**config.mk**
```make
export PLATFORM = asap7
export DESIGN_NAME = ven_machine
export DESIGN_NICKNAME = d
export VERILOG_FILES = /design/src/rtl/ven_machine_pkg.sv /design/src/rtl/ven_machine.sv
export SDC_FILE = /design/constraint.sdc
export NUM_CORES = 1
export LEC_CHECK = 0
export ABC_AREA = 1
export BUFFER_PORTS_ARGS = -buffer_cell BUFx4_ASAP7_75t_R
export CAP_MARGIN = 10
export CORE_AREA = 1.2 1.2 5.3 5.5
export CORNER = BC
export CTS_BUF_LIST = BUFx8_ASAP7_75t_R
export DETAILED_ROUTE_END_ITERATION = 6
export DIE_AREA = 0 0 6.5 6.7
export MAX_ROUTING_LAYER = M5
export PLACE_DENSITY = 0.51
export RECOVER_POWER = 100
export SYNTH_ARGS = -nofsm -noshare
export SYNTH_HDL_FRONTEND = slang
export SYNTH_SLANG_ARGS = --single-unit
```
**constraint.sdc**
```tcl
# times in ps, capacitances in fF
create_clock -name clk -period 150 [get_ports clk]
set_clock_uncertainty 10 [all_clocks]
set_input_delay 22.5 -clock clk [delete_from_list [all_inputs] [get_ports clk]]
set_output_delay 22.5 -clock clk [all_outputs]
set_load 10 [all_outputs]
```
**src/rtl/ven_machine_pkg.sv**
```systemverilog
// Shared types and code constants for the single-product vending controller.
package ven_machine_pkg;

  localparam int unsigned COIN_W  = 2;
  localparam int unsigned STATE_W = 2;

  typedef enum logic [STATE_W-1:0] {
    S0  = 2'b00,
    S5  = 2'b01,
    S10 = 2'b10
  } state_e;

  localparam logic [COIN_W-1:0] COIN_NONE = 2'b00;
  localparam logic [COIN_W-1:0] COIN_5    = 2'b01;
  localparam logic [COIN_W-1:0] COIN_10   = 2'b10;
  localparam logic [COIN_W-1:0] COIN_BAD  = 2'b11;

  localparam logic [COIN_W-1:0] CHG_NONE = 2'b00;
  localparam logic [COIN_W-1:0] CHG_5    = 2'b01;
  localparam logic [COIN_W-1:0] CHG_10   = 2'b10;

endpackage

```
**src/rtl/ven_machine.sv**
```systemverilog
// Vending controller: accumulates 5/10 coins toward a price of 15, pulses vend
// and change from flops, refunds held credit on an idle cycle.
module ven_machine
  import ven_machine_pkg::*;
(
  input  logic              clk,
  input  logic              rst,
  input  logic [COIN_W-1:0] in,
  output logic              out,
  output logic [COIN_W-1:0] change
);

  state_e            c_state;
  state_e            nxt_state;
  logic              out_nxt;
  logic [COIN_W-1:0] change_nxt;

  // State and output registers; reset discards held credit without refund.
  always_ff @(posedge clk) begin
    if (rst) begin
      c_state <= S0;
      out     <= 1'b0;
      change  <= CHG_NONE;
    end else begin
      c_state <= nxt_state;
      out     <= out_nxt;
      change  <= change_nxt;
    end
  end

  // Next-state and output decode; any unlisted combination falls back to S0 with no outputs.
  always_comb begin
    nxt_state  = S0;
    out_nxt    = 1'b0;
    change_nxt = CHG_NONE;
    case (c_state)
      S0: begin
        case (in)
          COIN_NONE: nxt_state = S0;
          COIN_5:    nxt_state = S5;
          COIN_10:   nxt_state = S10;
          COIN_BAD:  nxt_state = S0;
          default:   nxt_state = S0;
        endcase
      end
      S5: begin
        case (in)
          COIN_NONE: change_nxt = CHG_5;
          COIN_5:    nxt_state  = S10;
          COIN_10:   out_nxt    = 1'b1;
          COIN_BAD:  nxt_state  = S5;
          default:   nxt_state  = S0;
        endcase
      end
      S10: begin
        case (in)
          COIN_NONE: change_nxt = CHG_10;
          COIN_5:    out_nxt    = 1'b1;
          COIN_10: begin
            out_nxt    = 1'b1;
            change_nxt = CHG_5;
          end
          COIN_BAD:  nxt_state  = S10;
          default:   nxt_state  = S0;
        endcase
      end
      default: nxt_state = S0;
    endcase
  end

endmodule

```
==> summary.txt, run 1 <==
Detailed Route WL = 59 µm
GPL Wtd Cong = 0.4357
Pre-Repair DR Iteration Count = 2
VDD IR max = 5.394 mV
Setup TNS = 0 ps
Total GRT Usage = 3.255%
Synthesis-to-layout area growth = 42.06%
Clock Latency Late Sink = 31 ps
Initial core utilization = 26.84%
Final nets = 54
Cell accounting for the most synthesized area = DFFHQNx1
Global-route wire length before repair = 112 µm
Critical Path Sink Type = primary output
Fin crit share = 86.14%
CP Data Required Time = 118 ps
Syn Inst Count = 39
Synth Net Count = 43
Core ar. = 16.40 µm²
Max FO, Critical Path = 1
Buf+Inv Stages, Crit Path = 2
Final std cells w/o fill = 79
CP delay by family, top = flip-flops
F_max = 7.739 GHz
Vias in the first global route = 294
Resize count post-CTS = 0
Pwr dens = 30860 mW/mm²
Syn avg cell area = 0.1129 µm²
Worst-Margin Slew = 38.51 ps
Final hold violations = 0
Iteration-0 DRC Markers = 2
CTS tree = done
Via count = 293
Slowest Stage Delay on Critical Path = 33 ps
Synth top area cells = DFFHQNx1 33%, NAND2x1 12%, AOI21x1 11%, NOR2x1 7.9%, NAND2x2 6.6%
Status = finished clean
Port-buffer cells = 6
Grt ovf = 0
P_leak = 3.643 nW
Clk buf depth = 2
Cell Chain, Critical Path = INVx1, BUFx2
Crit path kind = reg -> out
H-tree depth = 1
Hold Crit Class = in -> reg
DIE HEIGHT = 6.700 µm
Postcts setup bufs = 0
RSZ-0062 raised after global routing = no
Drt drc = 0
Max-cap violations = 0
Clk pin slew, worst setup/hold paths = 7 ps
Endpoints failing setup = 0
Antenna Nets Post-Route = 0
Sink Count = 5
Placed cell count = 75
Most common cell after layout, fill and taps aside = NAND2x1
Top cell type's share of synthesized area = 33.11%
IO Count = 7
Slew margin rel. = 87.97%
CP max stage cell = DFFHQNx1
Via density per instance = 3.709
Post-CTS Hold Buffers = 0
Number of synthesis warnings = 1
Post-synthesis sequential area ratio = 33.11%
Synth cell types = 13
Root buf cell = BUFx8
Crit path time final = 129.2 ps
Dpl hpwl = 53.70 µm
Die area = 43.55 µm²
Layout cell share with drive strength beyond 1 = 34.69%
Most frequent cells in the layout = 8 x NAND2x1, 7 x INVx1, 5 x DFFHQNx1
Routed wirelength normalized by instance count = 0.7468 µm
Row cnt = 15
Critical Path AT = 97 ps
Pin count of the biggest net entering global routing = 5
Max Transition Viols Final = 0
Inserted Diodes = 0
Mapped cell area = 4.403 µm²
Flops & latches, synth = 5
CTS Buf Count = 3
Chip width = 6.500 µm
Startpoint Class = register
## worst reg2reg max path, stage delays in order, from the launching register on
cell and delay (ps):
DFFHQNx1 48, INVx4 9, NAND2x1 14, INVx4 11, OAI21x1 11, AOI21x1 11
## metal layers
layer	track usage [%]	up-vias	routed length, µm
M1	-	134	-
M5	4.527	0	9
M6	-	0	0
M3	3.735	12	24
M2	3.160	141	22
M4	1.552	6	3
M7	-	-	0
## power breakdown
| group | switching [mW] | total (mW) | internal, mW |
|---|---|---|---|
| registers | 0.00196 | 0.0548 | 0.0528 |
| clock network | 0.0247 | 0.116 | 0.0914 |
| logic | 0.0134 | 0.0222 | 0.00885 |
| total | 0.0400 | 0.193 | 0.153 |
## cell usage after synthesis
cell type	count
NOR2x1	4
OR2x2	3
INVx4	2
NAND2x2	2
INVx3	2
AND2x2	1
AND3x1	1
DFFHQNx1	5
NAND2x1	6
AO21x1	2
AOI21x1	4
INVx1	6
OAI21x1	1
## sequential cells by signal (all words and copies together) (netlist names)
signal / cells
c_state: 2
change: 2
out: 1
## cell families after synthesis
group	count (synthesis)	synth area share, %
simple gates	17	36.42
flops	5	33.11
buf+inv	10	13.25
compound gates	7	17.22
## stage by stage
stage               hold WS [ps]  power (mW)  area [µm²]  worst slack [ps]  utilization, %
global placement           38.47     0.07959       5.890             22.79           35.91
global route               5.662      0.1996       6.255             16.46           38.13
detailed placement         38.50     0.07958       5.890             22.58           35.91
CTS                        5.678      0.1959       6.459             20.12           39.38
floorplan                  19.40     0.07385       4.403             26.64               -
finish                     5.799      0.1931       6.255             20.78           38.13
## path summary, 6_finish.rpt
path	slack (ps)	startpoint	endpoint	cells after the start
hold / removal	6	rst	change[1]$_SDFF_PP0_	3
setup reg to reg	25	c_state[0]$_SDFF_PP0_	out$_SDFF_PP0_	5
setup / recovery	21	change[0]$_SDFF_PP0_	change[0]	2
hold reg to reg	53	c_state[1]$_SDFF_PP0_	c_state[0]$_SDFF_PP0_	3
## layout make-up
cell class	count	area, µm²
Fill cell	100	10.15
Multi-Input combinational cell	24	2.245
Sequential cell	5	1.458
Tap cell	30	0.8748
Inverter	10	0.5832
Clock buffer	3	0.5249
Timing Repair Buffer	6	0.5249
Clock inverter	1	0.04374
(Power assumes the default switching activity.)
==> run 2, diff against run 1 <==
--- a/config.mk
+++ b/config.mk
@@ -15,7 +15,7 @@
 export DIE_AREA = 0 0 6.5 6.7
 export MAX_ROUTING_LAYER = M5
 export PLACE_DENSITY = 0.51
-export RECOVER_POWER = 100
+export RECOVER_POWER = 50
 export SYNTH_ARGS = -nofsm -noshare
 export SYNTH_HDL_FRONTEND = slang
 export SYNTH_SLANG_ARGS = --single-unit
==> run 2 against run 1 <==
- clock power barely moved
- sequential power about the same
- fmax barely moved
- global-route usage is the same
- first-iteration DRC count unchanged
- register-to-register slack hardly changed
- final cell count stayed put
- wire length is the same
- total power about the same
- final area increased by 1.4%
- critical path depth unchanged
- die area unchanged
- critical path type unchanged
==> summary.txt, run 2 (synthesis gave the netlist of run 1 again) <==
Status = finished clean
VDD IR max = 5.396 mV
Endpoints failing setup = 0
Resize count post-CTS = 0
Routing usage on M2 = 3.160%
F_max = 7.739 GHz
Most frequent cells in the layout = 8 x NAND2x1, 7 x INVx1, 6 x BUFx4
P_leak = 3.758 nW
CP max stage cell = DFFHQNx1
Pre-Repair DR Iteration Count = 2
GRT M3 Usage = 3.735%
Pwr dens = 30470 mW/mm²
Busiest grt layer = M5
R2R cell count = 5
Total GRT Usage = 3.255%
Chip width = 6.500 µm
Sink Count = 5
Pin count of the biggest net entering global routing = 5
Final hold violations = 0
Hold Crit Class = in -> reg
Max Transition Viols Final = 0
Crit path time final = 129.2 ps
Via count = 293
Slew margin rel. = 87.97%
Synthesis-to-layout area growth = 44.04%
Critical Path AT = 97 ps
Vias in the first global route = 294
Detailed Route WL = 59 µm
Final nets = 54
Drt drc = 0
Global-route wire length before repair = 112 µm
CP Data Required Time = 118 ps
Max-cap violations = 0
DIE HEIGHT = 6.700 µm
Inserted Diodes = 0
Row cnt = 15
Setup TNS = 0 ps
GPL Wtd Cong = 0.4357
Clk buf depth = 2
Layout cell share with drive strength beyond 1 = 34.69%
Fill cell count = 97
RSZ-0062 raised after global routing = no
Postcts setup bufs = 0
IO Count = 7
Root buf cell = BUFx8
Place WS = 22.58 ps
Multi-input gate area = 2.245 µm²
Startpoint Class = register
H-tree depth = 1
Cell Chain, Critical Path = INVx1, BUFx4
Routed wirelength normalized by instance count = 0.7468 µm
Most common cell after layout, fill and taps aside = NAND2x1
CTS Buf Count = 3
Reg area = 1.458 µm²
Clk pin slew, worst setup/hold paths = 7 ps
Die area = 43.55 µm²
Via density per instance = 3.709
Biggest regs = c_state (2), change (2), out (1)
Post-CTS Hold Buffers = 0
Iteration-0 DRC Markers = 2
Clock Latency Late Sink = 31 ps
Dpl hpwl = 53.70 µm
WHS Path Cells = 3
Fin crit share = 86.14%
Critical Path Sink Type = primary output
Antenna Nets Post-Route = 0
Initial core utilization = 26.84%
Final worst setup slack = 20.79 ps
CTS tree = done
Slowest Stage Delay on Critical Path = 34 ps
Core ar. = 16.40 µm²
Worst-Margin Slew = 38.51 ps
Max FO, Critical Path = 1
M4 Resource Use GR = 1.552%
Grt ovf = 0
Crit path kind = reg -> out
Port-buffer cells = 6
==> run 2: path summary, 6_finish.rpt <==
path / from / endpoint / slack [ps]
max: change[0]$_SDFF_PP0_ / change[0] / 21
min: rst / change[1]$_SDFF_PP0_ / 6
max reg2reg: c_state[0]$_SDFF_PP0_ / out$_SDFF_PP0_ / 25
min reg2reg: c_state[1]$_SDFF_PP0_ / c_state[0]$_SDFF_PP0_ / 53
==> run 2: metal layers <==
layer / routed length, µm / part of all wire, % / vias to the layer above
M1: - / - / 134
M2: 19 / 32 / 141
M3: 24 / 41 / 12
M4: 6 / 10 / 6
M5: 9 / 15 / 0
M6: 0 / 0 / 0
M7: 0 / 0 / -
==> run 2: worst max-delay path, delay by kind of cell, from the launching register on <==
kind,cells,cell delay [ps]
flip-flops,1,34
buffers and inverters,2,31
==> run 2: final cells by class <==
| type | count | share of cell area, % |
|---|---|---|
| Multi-Input combinational cell | 24 | 35.40 |
| Sequential cell | 5 | 22.99 |
| Tap cell | 30 | 13.79 |
| Timing Repair Buffer | 6 | 9.655 |
| Inverter | 10 | 9.195 |
| Clock buffer | 3 | 8.276 |
| Clock inverter | 1 | 0.6897 |
==> run 2: report_power, final <==
group / total (mW) / switching, mW / internal [mW] / leakage (nW)
clock network: 0.116 / 0.0247 / 0.0914 / 0.473
registers: 0.0548 / 0.00196 / 0.0528 / 0.821
logic: 0.0224 / 0.0134 / 0.00903 / 2.46
==> run 2: per-stage QoR <==
stage	utilization (%)	hold WS (ps)	std cells	total power [mW]	instance area, µm²
after floorplan	-	19.40	39	0.07385	4.403
after global placement	35.91	38.47	75	0.07959	5.890
after detailed placement	35.91	38.50	75	0.07958	5.890
after CTS	39.38	5.678	79	0.1959	6.459
after global routing	38.67	5.662	79	0.1998	6.342
final	38.67	5.799	79	0.1932	6.342
==> run 3, diff against run 2 <==
--- a/config.mk
+++ b/config.mk
@@ -5,7 +5,6 @@
 export SDC_FILE = /design/constraint.sdc
 export NUM_CORES = 1
 export LEC_CHECK = 0
-export ABC_AREA = 1
 export BUFFER_PORTS_ARGS = -buffer_cell BUFx4_ASAP7_75t_R
 export CAP_MARGIN = 10
 export CORE_AREA = 1.2 1.2 5.3 5.5
@@ -14,7 +13,7 @@
 export DETAILED_ROUTE_END_ITERATION = 6
 export DIE_AREA = 0 0 6.5 6.7
 export MAX_ROUTING_LAYER = M5
-export PLACE_DENSITY = 0.51
+export PLACE_DENSITY = 0.46
 export RECOVER_POWER = 50
 export SYNTH_ARGS = -nofsm -noshare
 export SYNTH_HDL_FRONTEND = slang
==> run 3 against run 2 <==
- count of clock-buffer cells in the layout unchanged
- global-route usage shrank 0.60 points
- final area down 11%
- wire length is 3.4% lower
- critical path type unchanged
- critical endpoint unchanged
- largest cell class unchanged
==> summary.txt, run 3 <==
Resize count post-CTS = 0
Clock Latency Late Sink = 31 ps
Antenna Nets Post-Route = 0
Fin crit share = 86.77%
Global-route wire length before repair = 100 µm
Detailed Route WL = 57 µm
Status = finished clean
Worst Setup SP = change[0]$_SDFF_PP0_
Post-layout util = 34.22%
Layout cell share with drive strength beyond 1 = 35.90%
Cell with the most instances after synthesis = INVx1
Crit path time final = 130.2 ps
Drt drc = 0
Syn avg cell area = 0.1252 µm²
Chip width = 6.500 µm
Synth cell types = 10
Total GRT Usage = 2.654%
Core ar. = 16.40 µm²
Endpoints failing setup = 0
Clk buf depth = 2
P_leak = 3.346 nW
Post-synth top cells = 9 x INVx1, 5 x DFFHQNx1, 4 x AND3x1, 3 x XOR2x1
Crit path kind = reg -> out
Grt ovf = 0
Synth top area cells = DFFHQNx1 40%, XOR2x1 14%, INVx1 11%, AND3x1 9.6%, AND4x1 5.6%
Sink Count = 5
Row cnt = 15
Critical Path AT = 98 ps
DIE HEIGHT = 6.700 µm
Dpl hpwl = 49.20 µm
Synth Net Count = 33
Inserted Diodes = 0
Critical Path Sink Type = primary output
Via count = 256
Reg2Reg Setup Slack = 23 ps
R2R Path Start = c_state[1]$_SDFF_PP0_
Max FO, Critical Path = 1
Power Total = 192.5 µW
Slew margin rel. = 85.74%
Setup TNS = 0 ps
Worst-Margin Slew = 45.64 ps
IO Count = 7
Mapped cell area = 3.630 µm²
H-tree depth = 1
Post-synthesis sequential area ratio = 40.16%
CTS Buf Count = 3
Max-cap violations = 0
Number of synthesis warnings = 1
Startpoint Class = register
Vias in the first global route = 277
Post-CTS Hold Buffers = 0
Iteration-0 DRC Markers = 4
Final worst setup slack = 19.85 ps
Port-buffer cells = 6
Critical Path End = change[0]
Cell accounting for the most synthesized area = DFFHQNx1
Final Cell Area = 5.613 µm²
Die area = 43.55 µm²
Flops & latches, synth = 5
Routed wirelength normalized by instance count = 0.8261 µm
Most frequent cells in the layout = 10 x INVx1, 6 x BUFx4, 5 x DFFHQNx1
Root buf cell = BUFx8
Hold_ws = 4.271 ps
Place WS = 19.57 ps
GPL Wtd Cong = 0.4379
R2r endpoint = c_state[1]$_SDFF_PP0_
Biggest regs = c_state (2), change (2), out (1)
Syn Inst Count = 29
Most common cell after layout, fill and taps aside = INVx1
Synthesis-to-layout area growth = 54.64%
R2R cell count = 3
Max Transition Viols Final = 0
F_max = 7.683 GHz
Via density per instance = 3.710
Final nets = 44
Final std cells w/o fill = 69
Dpl cell area = 5.059 µm²
Pwr dens = 34290 mW/mm²
Postcts setup bufs = 0
Clk pin slew, worst setup/hold paths = 7 ps
Async S/R FF share, synth = 0%
Most used DFF post-synth = DFFHQNx1
Hold Crit Class = in -> reg
CP Data Required Time = 118 ps
Placed cell count = 65
Pin count of the biggest net entering global routing = 8
Final hold violations = 0
Top cell type's share of synthesized area = 40.16%
Initial core utilization = 22.13%
CTS tree = done
RSZ-0062 raised after global routing = no
Pre-Repair DR Iteration Count = 2
VDD IR max = 6.634 mV
## run 3: kinds of logic after synthesis
group	Yosys count	synth area share, %
AND/OR/NAND/NOR	8	21.69
buffers and inverters	10	14.86
flip-flops	5	40.16
XOR/XNOR	3	14.46
AO/OA/AOI/OAI	3	8.835
## run 3: worst min-delay path by stage
stage / from / to / slack (ps) / depth (start not counted)
final: in[0] / c_state[0]$_SDFF_PP0_ / 4 / 2
after global routing: in[0] / c_state[0]$_SDFF_PP0_ / 5 / 2
after CTS: in[0] / c_state[0]$_SDFF_PP0_ / 4 / 2
after detailed placement: in[0] / c_state[0]$_SDFF_PP0_ / 37 / 2
after global placement: in[0] / c_state[0]$_SDFF_PP0_ / 36 / 2
after floorplan: in[0] / c_state[0]$_SDFF_PP0_ / 13 / 1
## run 3: critical path: stages, from the launching register on
cell	delay (ps)
DFFHQNx1	35
INVx1	6
BUFx4	25
## run 3: power by group
| group | total [mW] | switching, mW | internal [mW] |
|---|---|---|---|
| Combinational | 0.0216 | 0.0106 | 0.0110 |
| Sequential | 0.0555 | 0.00194 | 0.0536 |
| Clock | 0.115 | 0.0240 | 0.0914 |
## run 3: cell type report
cell class	instances	area (µm²)
Tap cell	30	0.8748
Sequential cell	5	1.458
Inverter	9	0.3937
Multi-Input combinational cell	14	1.633
Timing Repair Buffer	7	0.6853
Clock buffer	3	0.5249
Clock inverter	1	0.04374
Fill cell	85	10.79
## run 3: per-layer routing
layer | vias up | wire (µm) | track usage [%] | share of wire [%]
M1 | 107 | - | - | -
M2 | 120 | 18 | 2.568 | 32
M3 | 23 | 26 | 3.963 | 46
M4 | 6 | 9 | 1.940 | 16
M5 | 0 | 4 | 1.749 | 7.0
M6 | 0 | 0 | - | 0
M7 | - | 0 | - | 0
